$ cat src/rtl/cpu_pipe_pkg.sv
// Shared pipeline types and helpers: hazard metadata carried by every stage
// register, plus the saturating Tnew decrement used on capture and while aging.
package cpu_pipe_pkg;

    localparam int REG_ADDR_W = 5;
    localparam int TNEW_W_DEF = 2;
    // Storage width for Tnew; stages narrower than this zero-extend into it.
    localparam int TNEW_MAX_W = 8;

    typedef struct packed {
        logic [REG_ADDR_W-1:0] dst;
        logic                  regwrite;
        logic [TNEW_MAX_W-1:0] tnew;
    } hazard_meta_t;

    function automatic logic [TNEW_MAX_W-1:0] tnew_dec(input logic [TNEW_MAX_W-1:0] t);
        return (t == '0) ? '0 : t - 1'b1;
    endfunction

endpackage

$ cat src/rtl/pipe_stage_entry.sv
// One storage slot of a pipeline stage register: valid bit, hazard metadata and
// payload. Clear only drops the valid bit so the payload stays visible downstream.
module pipe_stage_entry
    import cpu_pipe_pkg::*;
#(
    parameter int PAYLOAD_W = 128
) (
    input  logic                 clk,
    input  logic                 reset,
    input  logic                 load,
    input  logic                 age,
    input  logic                 clear,
    input  hazard_meta_t         load_meta,
    input  logic [PAYLOAD_W-1:0] load_payload,
    output logic                 valid,
    output hazard_meta_t         meta,
    output logic [PAYLOAD_W-1:0] payload
);

    always_ff @(posedge clk) begin
        if (reset) begin
            valid   <= 1'b0;
            meta    <= '0;
            payload <= '0;
        end else if (clear) begin
            valid <= 1'b0;
        end else if (load) begin
            valid   <= 1'b1;
            meta    <= load_meta;
            payload <= load_payload;
        end else if (age && valid) begin
            meta.tnew <= tnew_dec(meta.tnew);
        end
    end

endmodule

$ cat src/rtl/pipe_stage_reg.sv
// Generic handshaked CPU pipeline stage register with hazard metadata export.
// Define PIPE_STAGE_SKID_EN for a two-entry skid buffer with a registered in_ready_o.
module pipe_stage_reg
    import cpu_pipe_pkg::*;
#(
    parameter int PAYLOAD_W = 128,
    parameter int TNEW_W    = TNEW_W_DEF,
    parameter bit TNEW_AGE  = 1'b0
) (
    input  logic                  clk,
    input  logic                  reset,
    input  logic                  flush_i,
    input  logic                  in_valid_i,
    output logic                  in_ready_o,
    input  logic [PAYLOAD_W-1:0]  in_payload_i,
    input  logic [REG_ADDR_W-1:0] in_dst_i,
    input  logic                  in_regwrite_i,
    input  logic [TNEW_W-1:0]     in_tnew_i,
    output logic                  out_valid_o,
    input  logic                  out_ready_i,
    output logic [PAYLOAD_W-1:0]  out_payload_o,
    output logic [REG_ADDR_W-1:0] out_dst_o,
    output logic                  out_regwrite_o,
    output logic [TNEW_W-1:0]     out_tnew_o
);

    // Writes to $0 are stripped here so hazard logic never sees them.
    function automatic hazard_meta_t capture_meta(input logic [REG_ADDR_W-1:0] dst,
                                                  input logic                  regwrite,
                                                  input logic [TNEW_W-1:0]     tnew);
        hazard_meta_t m;
        m.dst      = dst;
        m.regwrite = regwrite & (dst != '0);
        m.tnew     = tnew_dec(TNEW_MAX_W'(tnew));
        return m;
    endfunction

    logic                 in_xfer, out_xfer;
    logic                 main_load, main_age, main_clear, main_v;
    hazard_meta_t         cap_meta, main_d_meta, main_meta;
    logic [PAYLOAD_W-1:0] main_d_payload, main_payload;

    assign cap_meta = capture_meta(in_dst_i, in_regwrite_i, in_tnew_i);
    assign in_xfer  = in_valid_i & in_ready_o;
    assign out_xfer = main_v & out_ready_i;

`ifdef PIPE_STAGE_SKID_EN
    logic                 skid_load, skid_age, skid_clear, skid_v, skid_move;
    hazard_meta_t         skid_meta, skid_fwd_meta;
    logic [PAYLOAD_W-1:0] skid_payload;

    // skid_v is a flop, so in_ready_o has no path from out_ready_i.
    assign in_ready_o = ~skid_v;
    assign skid_move  = out_xfer & skid_v;

    // The skid entry is still held while it moves up, so it ages on the way.
    always_comb begin
        skid_fwd_meta = skid_meta;
        if (TNEW_AGE)
            skid_fwd_meta.tnew = tnew_dec(skid_meta.tnew);
    end

    always_comb begin
        main_d_meta    = cap_meta;
        main_d_payload = in_payload_i;
        if (skid_move) begin
            main_d_meta    = skid_fwd_meta;
            main_d_payload = skid_payload;
        end
    end

    assign main_load  = ~flush_i & (skid_move | (in_xfer & (~main_v | out_xfer)));
    assign main_clear = flush_i | (out_xfer & ~skid_move & ~in_xfer);
    assign main_age   = TNEW_AGE & ~out_xfer;
    assign skid_load  = ~flush_i & in_xfer & main_v & ~out_xfer;
    assign skid_clear = flush_i | skid_move;
    assign skid_age   = TNEW_AGE & ~skid_move;

    pipe_stage_entry #(.PAYLOAD_W(PAYLOAD_W)) u_skid (
        .clk          (clk),
        .reset        (reset),
        .load         (skid_load),
        .age          (skid_age),
        .clear        (skid_clear),
        .load_meta    (cap_meta),
        .load_payload (in_payload_i),
        .valid        (skid_v),
        .meta         (skid_meta),
        .payload      (skid_payload)
    );
`else
    assign in_ready_o     = ~main_v | out_ready_i;
    assign main_d_meta    = cap_meta;
    assign main_d_payload = in_payload_i;
    assign main_load      = ~flush_i & in_xfer;
    assign main_clear     = flush_i | (out_xfer & ~in_xfer);
    assign main_age       = TNEW_AGE & ~out_xfer;
`endif

    pipe_stage_entry #(.PAYLOAD_W(PAYLOAD_W)) u_main (
        .clk          (clk),
        .reset        (reset),
        .load         (main_load),
        .age          (main_age),
        .clear        (main_clear),
        .load_meta    (main_d_meta),
        .load_payload (main_d_payload),
        .valid        (main_v),
        .meta         (main_meta),
        .payload      (main_payload)
    );

    assign out_valid_o    = main_v;
    assign out_payload_o  = main_payload;
    assign out_dst_o      = main_meta.dst;
    assign out_regwrite_o = main_v & main_meta.regwrite;
    assign out_tnew_o     = main_v ? main_meta.tnew[TNEW_W-1:0] : '0;

    generate
        if (TNEW_W < TNEW_MAX_W) begin : g_tnew_hi
            logic unused_tnew_hi;
            assign unused_tnew_hi = ^main_meta.tnew[TNEW_MAX_W-1:TNEW_W];
        end
    endgenerate

endmodule
$ cat config.mk
export PLATFORM = asap7
export DESIGN_NAME = pipe_stage_reg
export DESIGN_NICKNAME = d
export VERILOG_FILES = /design/src/rtl/cpu_pipe_pkg.sv /design/src/rtl/pipe_stage_entry.sv /design/src/rtl/pipe_stage_reg.sv
export SDC_FILE = /design/constraint.sdc
export NUM_CORES = 1
export LEC_CHECK = 0
export ABC_AREA = 1
export BUFFER_PORTS_ARGS = -buffer_cell BUFx2_ASAP7_75t_R
export CAP_MARGIN = 20
export CORE_MARGIN = 2.5
export CORE_UTILIZATION = 25
export CORNER = TC
export CTS_CLUSTER_SIZE = 28
export DETAILED_ROUTE_END_ITERATION = 8
export PLACE_DENSITY_LB_ADDON = 0.05
export RECOVER_POWER = 100
export SETUP_SLACK_MARGIN = 10.0
export SLEW_MARGIN = 10
export SYNTH_ARGS = -nofsm -noshare
export SYNTH_HDL_FRONTEND = slang
export SYNTH_SLANG_ARGS = --single-unit
$ cat constraint.sdc
# times in ps, capacitances in fF
create_clock -name clk -period 699 [get_ports clk]
set_input_delay 104.85 -clock clk [delete_from_list [all_inputs] [get_ports clk]]
set_output_delay 104.85 -clock clk [all_outputs]
set_load 1 [all_outputs]
Yosys cells after proc, flatten, opt, wreduce, memory -nomap -nowiden:

Index checks and enable logic that the tools add are counted.

* bits in registers: 137
* input port bits: 141
* output and inout bits: 138

* add/sub/neg operators: 1
* muxes and demuxes: 3
* bitwise operators: 12
* reduce and logical (&&, ||, !) cells: 4

Operator list (number)
* AND 1 bit: 6
* two-way mux 2 bit: 3
* nonzero test 5 bit: 1
* NOT 1 bit: 4
* zero test 2 bit: 1
* OR 1 bit: 2
* AND reduction 2 bit: 1
* OR reduction 2 bit: 1
* subtractor 2 x 1 -> 2 bit (second input constant): 1

Depth between registers and ports, before layout:

Gate-level depths: netlist of run 1.

* depth after elaboration: 8
* mapped depth: 7
* depth with buffers taken out: 5

Hierarchy:

From an unflattened synthesis of run 1, not the netlist that was laid out.

* cell total of the unflattened synthesis: 671
* area total of the unflattened synthesis: 86.357 µm²

Modules (own cells, without submodules)
* pipe_stage_entry: instances 1, cells each 654, area an instance 84.826 µm²
* pipe_stage_reg: instances 1, cells each 17, area an instance 1.531 µm²

Worst setup path after synthesis of run 1:

Ideal clock, no wire load.

* path kind: input port to output port
* from: input port out_ready_i
* to: output port in_ready_o
* arrival: 189.3 ps
* data required time: 594.2 ps
* slack: 404.8 ps
* stages on the path: 4
* path buffers: 2
* cell sequence: NOR2x2 INVx2 BUFx3 BUFx3

* longest elaborated chain between the ends: 1

RTL lines
* from (decl): RTL line pipe_stage_reg.sv:20 `input logic out_ready_i,`
* OR 1 bit: RTL line pipe_stage_reg.sv:92 `assign in_ready_o = ~main_v | out_ready_i;`
* to (decl): RTL line pipe_stage_reg.sv:14 `output logic in_ready_o,`

No other way between the ends.

Worst setup path in the final report of run 1:

* from: register u_main.valid
* to: register u_main.payload[56]

* longest elaborated chain between the ends: 8
* elaborated cells on any way between the ends: 10
* those cells by class: 9 x bitwise; 1 x reduce/logical

RTL lines
* from (decl): RTL line pipe_stage_entry.sv:15 `output logic valid,`
* from (signal assigned): RTL line pipe_stage_entry.sv:22 `valid <= 1'b0;`
* from (signal assigned): RTL line pipe_stage_entry.sv:26 `valid <= 1'b0;`
* from (signal assigned): RTL line pipe_stage_entry.sv:28 `valid <= 1'b1;`
* NOT 1 bit: RTL line pipe_stage_reg.sv:92
* OR 1 bit: RTL line pipe_stage_reg.sv:92
* AND 1 bit: RTL line pipe_stage_reg.sv:44 `assign in_xfer = in_valid_i & in_ready_o;`
* NOT 1 bit: RTL line pipe_stage_reg.sv:96 `assign main_clear = flush_i | (out_xfer & ~in_xfer);`
* AND 1 bit: RTL line pipe_stage_reg.sv:96
* OR 1 bit: RTL line pipe_stage_reg.sv:96
* NOT 1 bit (no line)
* AND reduction 2 bit (no line) (*)
* to (signal assigned): RTL line pipe_stage_entry.sv:30 `payload <= load_payload;`
* to (decl): RTL line pipe_stage_entry.sv:17 `output logic [PAYLOAD_W-1:0] payload`

Mark *: on every way between the ends. The rest lies on a longest branch, timed or not.
A chain may end at the register's enable or synchronous reset.

==> results of run 1 <==
layout make-up:
cell class / count / area [sq um]
clock buffers: 28 / 4.83
clock inverters: 4 / 0.292
flip-flops and latches: 137 / 39.9
well taps: 140 / 4.08
multi-input cells: 421 / 41.0
repair buffers: 284 / 20.8
fillers: 1907 / 244
inverters: 145 / 6.37
logic make-up (layout without fill, tap and decap cells):
family / count (synthesis) / count (layout) / synth area share
AND/OR/NAND/NOR: 153 / 153 / 0.148
AO/OA/AOI/OAI: 268 / 268 / 0.298
buffers and inverters: 208 / 461 / 0.121
flip-flops: 137 / 137 / 0.433
power breakdown:
group          internal, mW  leakage, nW  switching [mW]  total (mW)
clock                 0.138         7.21          0.0940       0.232
combinational        0.0384         66.8          0.0450      0.0835
sequential            0.248         30.5         0.00598       0.254
total                 0.424          105           0.145       0.569
routing by layer:
metal  wire (microns)  part of all wire  vias up
M7                  0                 0        -
M6                  0                 0        0
M5                301              0.10        0
M4                474              0.16      178
M3               1100              0.38      400
M2               1050              0.36     3570
M1                  -                 -     2851
state kept, by name (all words and copies together), names as in the netlist:
| name | flops |
|---|---|
| u_main.payload | 128 |
| u_main.meta | 8 |
| u_main.valid | 1 |
worst max-delay path: cells and delay by family (launching register included):
kind / cells / cell delay [ps]
flip-flops: 1 / 78
AO/OA/AOI/OAI: 1 / 17
AND/OR/NAND/NOR: 3 / 181
buffers and inverters: 1 / 160
how the worst max path moves through the flow:
stage	startpoint	depth (start not counted)	endpoint	slack, ps
final	u_main.valid$_SDFFE_PP0P_	5	u_main.payload[56]$_SDFFE_PP0P_	175
after detailed placement	flush_i	7	u_main.payload[87]$_SDFFE_PP0P_	305
after CTS	u_main.valid$_SDFFE_PP0P_	3	in_ready_o	300
after floorplan	out_ready_i	4	in_ready_o	405
after global routing	u_main.valid$_SDFFE_PP0P_	5	u_main.payload[56]$_SDFFE_PP0P_	148
after global placement	flush_i	7	u_main.payload[85]$_SDFFE_PP0P_	302
metrics by stage:
stage / power, mW / cell area, sq um / instances
detailed placement: 0.344 / 113 / 1127
floorplan: 0.311 / 92.2 / 766
global route: 0.590 / 117 / 1159
global placement: 0.345 / 113 / 1127
finish: 0.569 / 117 / 1159
CTS: 0.576 / 118 / 1159
cells in the final DEF, fill, tap and decap left out, drive strengths merged:
master,count
NAND3,1
AOI21,131
BUF,312
OAI21,7
NAND2,133
OR3,1
NOR2,12
AND2,6
INV,149
AO21,130
DFFHQN,137
==> impl_metrics.env, run 1 <==
export IMPL_grt_max_degree=90
export IMPL_dp_hpwl_mm=2.15
export IMPL_skew_ps=5.04
export IMPL_die_h_microns=24.2
export IMPL_rr_startpoint="u_main.valid$_SDFFE_PP0P_"
export IMPL_hold_class="input port to flip-flop"
export IMPL_synth_largest_area_cell="DFFHQNx1"
export IMPL_cp_max_fo=58
export IMPL_antenna_cells=0
export IMPL_via_per_inst=6.04
export IMPL_p_per_area_nw_per_um2=4850
export IMPL_worstHoldStart="in_regwrite_i"
export IMPL_clock_fmax_mhz=1910
export IMPL_drive_gt1_frac=0.319
export IMPL_critPathMaxStageDelay_ps=160
export IMPL_tightestPinTransition_ps=494
export IMPL_syn_inst=766
export IMPL_yosysTopAreaCellShare=0.433
export IMPL_start_util=0.255
export IMPL_gr_max_usage_layer="M2"
export IMPL_fp_row_count=70
export IMPL_num_vias=6999
export IMPL_use_m4=0.0547
export IMPL_period_share=0.749
export IMPL_rsz0062_at_grt="no"
export IMPL_ys_flop_type="DFFHQNx1"
export IMPL_start_kind="flip-flop"
export IMPL_track_usage=0.0599
export IMPL_reg2reg_to="u_main.payload[56]$_SDFFE_PP0P_"
export IMPL_synth_nets=907
export IMPL_dieArea_sq_um=586
export IMPL_synth_most_common_cell="INVx1"
export IMPL_nNetsFinal=1147
export IMPL_drc=0
export IMPL_cts_htree_levels=4
export IMPL_cts_setup_buffers=0
export IMPL_arrival_ps=586
export IMPL_layout_min_cycle_time_ps=524
export IMPL_die_w_microns=24.2
export IMPL_ys_ff_latch=137
export IMPL_crit_required_ps=761
export IMPL_cts_num_sinks=137
export IMPL_rr_worst_depth=5
export IMPL_postRouteWirelength_mm=2.93
export IMPL_synth_cell_type_count=15
export IMPL_numCtsBuffers=17
export IMPL_ys_seq_area_frac=0.433
export IMPL_finalWorstSetupSlack_ps=175
export IMPL_slew_violations=189
export IMPL_final_util=0.325
export IMPL_area_delta_synth_final_pct=27.3
export IMPL_grt_overflow=0
export IMPL_pin_count=279
export IMPL_cts_root_buffer="BUFx4"
export IMPL_grt_pass1_vias=6905
export IMPL_drtIter0Drc=140
export IMPL_clock_path_buffers=2
export IMPL_synth_common_cells="INVx1, DFFHQNx1, NAND2x1"
export IMPL_fin_setup_tns_ps=0
export IMPL_clk_pin_slew_worst_paths_ps=15
export IMPL_design_core_area_sq_um=361
export IMPL_globalplace_congestion=0.527
export IMPL_worst_setup_path_end_kind="flip-flop"
export IMPL_syn_area_per_cell_sq_um=0.120
export IMPL_clk_latency_ps=85
export IMPL_p_leak_nw=105
export IMPL_yosys_warnings=1
export IMPL_pre_cts_ws_ps=305
export IMPL_worst_path_max_delay_cell="BUFx2"
export IMPL_netlist_area_sq_um=92.2
export IMPL_regToRegSetupSlack_ps=175
export IMPL_gr_usage_m2=0.113
export IMPL_hold_depth=3
export IMPL_crit_type="flip-flop to flip-flop"
export IMPL_drv_cap=0
export IMPL_ir_drop_uv=1630
export IMPL_numPortBuffers=278
export IMPL_outcome="finished, violations left"
export IMPL_use_m3=0.0945
export IMPL_post_cts_resized=0
export IMPL_violations="slew limit"
export IMPL_hold_path_end="u_main.meta[8]$_SDFFE_PP0P_"
export IMPL_setup_viol=0
export IMPL_avgRoutedWirePerCell_microns=2.53
export IMPL_path_cells="NOR2x2 -> NOR2x1 -> BUFx2 -> NAND2x1 -> AOI21x1"
export IMPL_grt_pass1_wl_mm=4.26
export IMPL_cts_hold_buf=0
export IMPL_hold_ws_ps=37.6
export IMPL_firstDrtPassIters=3
export IMPL_cts_tree="done"
export IMPL_drtAntennaViolNets=0
export IMPL_synth_area_leaders="DFFHQNx1, AOI21x1, NAND2x1, AO21x1, INVx1"
export IMPL_hold_viol=0
export IMPL_ys_async_sr_fraction=0
export IMPL_slew_headroom=-0.543
Power figures use the tool's default switching activity.
==> run 2: changes to the inputs <==
Clock period 699 ps to 430 ps, I/O delays scaled along.
==> impl_metrics.env, run 2 (same netlist as run 1, synthesis figures left out) <==
export IMPL_die_h_microns=24.2
export IMPL_dieArea_sq_um=586
export IMPL_drc=0
export IMPL_rr_worst_depth=5
export IMPL_track_usage=0.0607
export IMPL_cts_setup_buffers=0
export IMPL_crit_path_end="u_main.payload[53]$_SDFFE_PP0P_"
export IMPL_fp_row_count=70
export IMPL_violations="slew limit"
export IMPL_fin_setup_tns_ps=0
export IMPL_clk_pin_slew_worst_paths_ps=14
export IMPL_worst_setup_path_end_kind="flip-flop"
export IMPL_finalWorstSetupSlack_ps=54.9
export IMPL_start_util=0.255
export IMPL_top_regs="u_main.payload (128), u_main.meta (8), u_main.valid (1)"
export IMPL_ir_drop_uv=2250
export IMPL_drv_cap=0
export IMPL_antenna_cells=0
export IMPL_drtAntennaViolNets=0
export IMPL_skew_ps=5.36
export IMPL_final_common_cell="BUFx2"
export IMPL_top_register="u_main.payload"
export IMPL_via_per_inst=5.87
export IMPL_area_delta_synth_final_pct=38.0
export IMPL_hold_class="input port to flip-flop"
export IMPL_slew_headroom=-0.0560
export IMPL_post_cts_resized=0
export IMPL_cts_tree="done"
export IMPL_slew_violations=88
export IMPL_rsz0062_at_grt="no"
export IMPL_grt_pass1_vias=7403
export IMPL_tightestPinTransition_ps=338
export IMPL_period_share=0.872
export IMPL_crit_required_ps=504
export IMPL_rr_startpoint="u_main.valid$_SDFFE_PP0P_"
export IMPL_arrival_ps=449
export IMPL_largest_reg_flops=128
export IMPL_final_cell_mix="BUFx2, INVx1, DFFHQNx1"
export IMPL_dp_hpwl_mm=2.20
export IMPL_pin_count=279
export IMPL_placed_area_sq_um=113
export IMPL_die_w_microns=24.2
export IMPL_dp_cells=1133
export IMPL_fillers=1894
export IMPL_final_cells=1289
export IMPL_grt_pass1_wl_mm=4.38
export IMPL_grt_max_degree=57
export IMPL_layout_min_cycle_time_ps=375
export IMPL_critPathLaunch="u_main.valid$_SDFFE_PP0P_"
export IMPL_postRouteWirelength_mm=2.98
export IMPL_numCtsBuffers=17
export IMPL_hold_viol=0
export IMPL_cts_root_buffer="BUFx4"
export IMPL_drtIter0Drc=85
export IMPL_drive_gt1_frac=0.397
export IMPL_fin_area_sq_um=127
export IMPL_numPortBuffers=278
export IMPL_regToRegSetupSlack_ps=55
export IMPL_reg2reg_to="u_main.payload[53]$_SDFFE_PP0P_"
export IMPL_cp_max_fo=51
export IMPL_outcome="finished, violations left"
export IMPL_clock_path_buffers=2
export IMPL_num_vias=7568
export IMPL_p_leak_nw=114
export IMPL_design_core_area_sq_um=361
export IMPL_clk_latency_ps=85
export IMPL_final_util=0.352
export IMPL_firstDrtPassIters=4
export IMPL_crit_type="flip-flop to flip-flop"
export IMPL_pre_cts_ws_ps=137
export IMPL_avgRoutedWirePerCell_microns=2.31
export IMPL_clock_fmax_mhz=2670
export IMPL_grt_overflow=0
export IMPL_nNetsFinal=1282
export IMPL_p_per_area_nw_per_um2=7280
export IMPL_setup_viol=0
export IMPL_start_kind="flip-flop"
export IMPL_cts_htree_levels=4
export IMPL_cts_num_sinks=137
export IMPL_globalplace_congestion=0.541
## run 2: cell types whose count changed in the layout (fill, tap and decap cells not counted), moves of 2 or more
cell / delta
BUFx2: +129
BUFx6f: +3
BUFx4f: -2
INVx3: -2
## run 2: worst min-delay path by stage
stage | cells after the start | endpoint | from | slack [ps]
after global placement | 2 | u_main.payload[60]$_SDFFE_PP0P_ | u_main.payload[60]$_SDFFE_PP0P_ | 66
after floorplan | 2 | u_main.payload[0]$_SDFFE_PP0P_ | u_main.payload[0]$_SDFFE_PP0P_ | 64
after CTS | 3 | u_main.payload[46]$_SDFFE_PP0P_ | in_payload_i[46] | 0.1
after detailed placement | 2 | u_main.payload[9]$_SDFFE_PP0P_ | u_main.payload[9]$_SDFFE_PP0P_ | 66
final | 3 | u_main.payload[65]$_SDFFE_PP0P_ | in_payload_i[65] | 8
after global routing | 3 | u_main.payload[65]$_SDFFE_PP0P_ | in_payload_i[65] | 0.3
## run 2: per-stage QoR
step | power (mW) | hold WS [ps]
2_1_floorplan | 0.506 | 64.3
3_3_place_gp | 0.562 | 65.6
3_5_place_dp | 0.561 | 65.7
4_1_cts | 0.938 | 0.142
5_1_grt | 0.959 | 0.267
6_report | 0.925 | 7.61
## run 2: what timing repair did
action / 4_1_cts / 5_1_grt
setup endpoints to repair: 0 / 0
hold buffers: 123 / 6
hold endpoints to repair: 123 / 6
## run 2: report_power, final
part / switching, mW / leakage (nW) / internal [mW] / total (mW)
Sequential: 0.00963 / 30.5 / 0.403 / 0.412
Clock: 0.144 / 6.71 / 0.214 / 0.357
Combinational: 0.0796 / 77.1 / 0.0761 / 0.156
## run 2: routing by layer
layer	up-vias	global-route usage	wire length, microns
M3	404	0.108	1240
M4	154	0.0418	364
M2	3894	0.122	1170
M6	0	0	0
M1	3116	-	-
M5	0	0.0289	212
M7	-	0	0
## run 2: final cells by class
class,count,area [sq um],share of cell area
Clock buffer,26,4.59,0.0361
Clock inverter,1,0.0729,0.000573
Inverter,145,6.40,0.0503
Multi-Input combinational cell,421,41.0,0.323
Sequential cell,137,39.9,0.314
Tap cell,140,4.08,0.0321
Timing Repair Buffer,419,31.1,0.244
## run 2: worst max-delay path: stages (launching register included)
cell and delay [ps]:
DFFHQNx1 73, NOR2x1 45, INVx3 58, BUFx2 99, AO21x1 43, AOI21x1 10
==> run 3: changes to the inputs <==
Settings changed: CAP_MARGIN 20 to 40, PLACE_DENSITY from default to 0.54, PLACE_DENSITY_LB_ADDON 0.05 to default.
==> impl_metrics.env, run 3 (same netlist as run 1, synthesis figures left out) <==
export IMPL_worst_setup_path_end_kind="flip-flop"
export IMPL_power_mw=1.06
export IMPL_drc=0
export IMPL_worst_path_max_delay_cell="BUFx3"
export IMPL_period_share=0.875
export IMPL_grt_pass1_vias=7312
export IMPL_drv_cap=0
export IMPL_cts_root_buffer="BUFx4"
export IMPL_drtIter0Drc=172
export IMPL_nNetsFinal=1279
export IMPL_slew_headroom=0.185
export IMPL_crit_required_ps=497
export IMPL_hold_viol=0
export IMPL_power_frac_comb=0.147
export IMPL_p_per_area_nw_per_um2=8180
export IMPL_start_util=0.255
export IMPL_final_cell_mix="BUFx2, INVx1, DFFHQNx1"
export IMPL_dp_cells=1133
export IMPL_firstDrtPassIters=4
export IMPL_numCtsBuffers=17
export IMPL_slew_violations=0
export IMPL_cts_htree_levels=4
export IMPL_path_cells="NOR2x1 -> NOR2x1 -> BUFx3 -> NAND2x1 -> AOI21x1"
export IMPL_switchingPower_uw=251
export IMPL_p_leak_nw=118
export IMPL_pwr_share_clk=0.463
export IMPL_top_register="u_main.payload"
export IMPL_final_cells=1291
export IMPL_area_delta_synth_final_pct=40.2
export IMPL_pre_cts_ws_ps=143
export IMPL_wl_m2_mm=1.11
export IMPL_grt_max_degree=56
export IMPL_critPathMaxStageDelay_ps=88
export IMPL_multi_input_area_sq_um=41.0
export IMPL_grt_overflow=0
export IMPL_clk_latency_ps=85
export IMPL_outcome="finished clean"
export IMPL_cts_num_sinks=137
export IMPL_p_seq_frac=0.390
export IMPL_gr_max_usage_layer="M2"
export IMPL_die_w_microns=24.2
export IMPL_crit_type="flip-flop to flip-flop"
export IMPL_dp_hpwl_mm=2.17
export IMPL_clk_pin_slew_worst_paths_ps=15
export IMPL_numPortBuffers=278
export IMPL_crit_top_cell="NOR2x1"
export IMPL_design_core_area_sq_um=361
export IMPL_dieArea_sq_um=586
export IMPL_arrival_ps=443
export IMPL_track_usage=0.0592
export IMPL_largest_reg_flops=128
export IMPL_fp_row_count=70
export IMPL_drive_gt1_frac=0.397
export IMPL_top_regs="u_main.payload (128), u_main.meta (8), u_main.valid (1)"
export IMPL_finalWorstSetupSlack_ps=53.6
export IMPL_setup_viol=0
export IMPL_ir_drop_uv=2730
export IMPL_fillers=1784
export IMPL_power_switching_share=0.237
export IMPL_cp_max_fo=52
export IMPL_fin_setup_tns_ps=0
export IMPL_avgRoutedWirePerCell_microns=2.27
export IMPL_post_cts_resized=0
export IMPL_clock_fmax_mhz=2660
export IMPL_grt_pass1_wl_mm=4.29
export IMPL_clock_path_buffers=2
export IMPL_gr_usage_m2=0.121
export IMPL_m3_wirelength_mm=1.14
export IMPL_num_vias=7747
export IMPL_cts_tree="done"
export IMPL_hold_class="input port to flip-flop"
export IMPL_final_common_cell="BUFx2"
export IMPL_use_m4=0.0480
export IMPL_register_area_sq_um=39.9
export IMPL_use_m3=0.0973
export IMPL_via_per_inst=6.00
export IMPL_postRouteWirelength_mm=2.93
export IMPL_pin_count=279
export IMPL_globalplace_congestion=0.530
export IMPL_start_kind="flip-flop"
export IMPL_antenna_cells=0
export IMPL_layout_min_cycle_time_ps=376
export IMPL_tightestPinTransition_ps=261
export IMPL_drtAntennaViolNets=0
export IMPL_wl_m4_microns=476
export IMPL_skew_ps=5.19
export IMPL_die_h_microns=24.2
export IMPL_p_int_uw=806
export IMPL_rsz0062_at_grt="no"
run 3: cell types whose count changed in the layout (fill, tap and decap cells not counted), sizes merged:
| cell | change |
|---|---|
| INV | +2 |
run 3: path summary, 6_finish.rpt:
check	startpoint	to	slack, ps	cells past startpoint
max	u_main.valid$_SDFFE_PP0P_	u_main.payload[48]$_SDFFE_PP0P_	54	5
max reg2reg	u_main.valid$_SDFFE_PP0P_	u_main.payload[48]$_SDFFE_PP0P_	54	5
min	in_payload_i[37]	u_main.payload[37]$_SDFFE_PP0P_	5	3
min reg2reg	u_main.payload[94]$_SDFFE_PP0P_	u_main.payload[94]$_SDFFE_PP0P_	66	2
run 3: final cells by class:
class / count / area share
sequential: 137 / 0.309
inverter: 145 / 0.0495
multi-input combinational: 421 / 0.317
clock buffer: 29 / 0.0513
tap: 140 / 0.0316
timing repair buffer: 416 / 0.240
clock inverter: 3 / 0.00192
run 3: critical path: cells and delay by family, from the launching register on:
kind | cells | cell delay (ps)
flip-flops | 1 | 72
AND/OR/NAND/NOR | 3 | 126
buffers and inverters | 1 | 88
AO/OA/AOI/OAI | 1 | 17
run 3: through the flow:
| step | cell area [sq um] | util | hold slack (ps) |
|---|---|---|---|
| final | 129 | 0.358 | 5.41 |
| after global routing | 129 | 0.358 | 0.0230 |
| after CTS | 128 | 0.354 | 0.00436 |
| after detailed placement | 114 | 0.314 | 65.7 |
| after global placement | 114 | 0.314 | 65.5 |
| after floorplan | 92.2 | - | 64.3 |
run 3: timing repair:
item | in CTS | in global routing
hold buffers | 104 | 22
hold endpoints to repair | 104 | 22
endpoints found under the setup margin | 0 | 0
setup buffers | 0 | 0
run 3: metal layers:
layer / share of wire / vias up
M5: 0.072 / 0
M1: - / 3115
M2: 0.38 / 3983
M6: 0 / 0
M7: 0 / -
M4: 0.16 / 146
M3: 0.39 / 503
run 3: power groups by stage:
stage | clock, mW | sequential [mW] | combinational, mW
after floorplan | 0 | 0.422 | 0.0836
after global placement | 0 | 0.424 | 0.137
final | 0.490 | 0.412 | 0.156
after global routing | 0.510 | 0.412 | 0.165
after detailed placement | 0 | 0.424 | 0.137
after CTS | 0.499 | 0.412 | 0.154
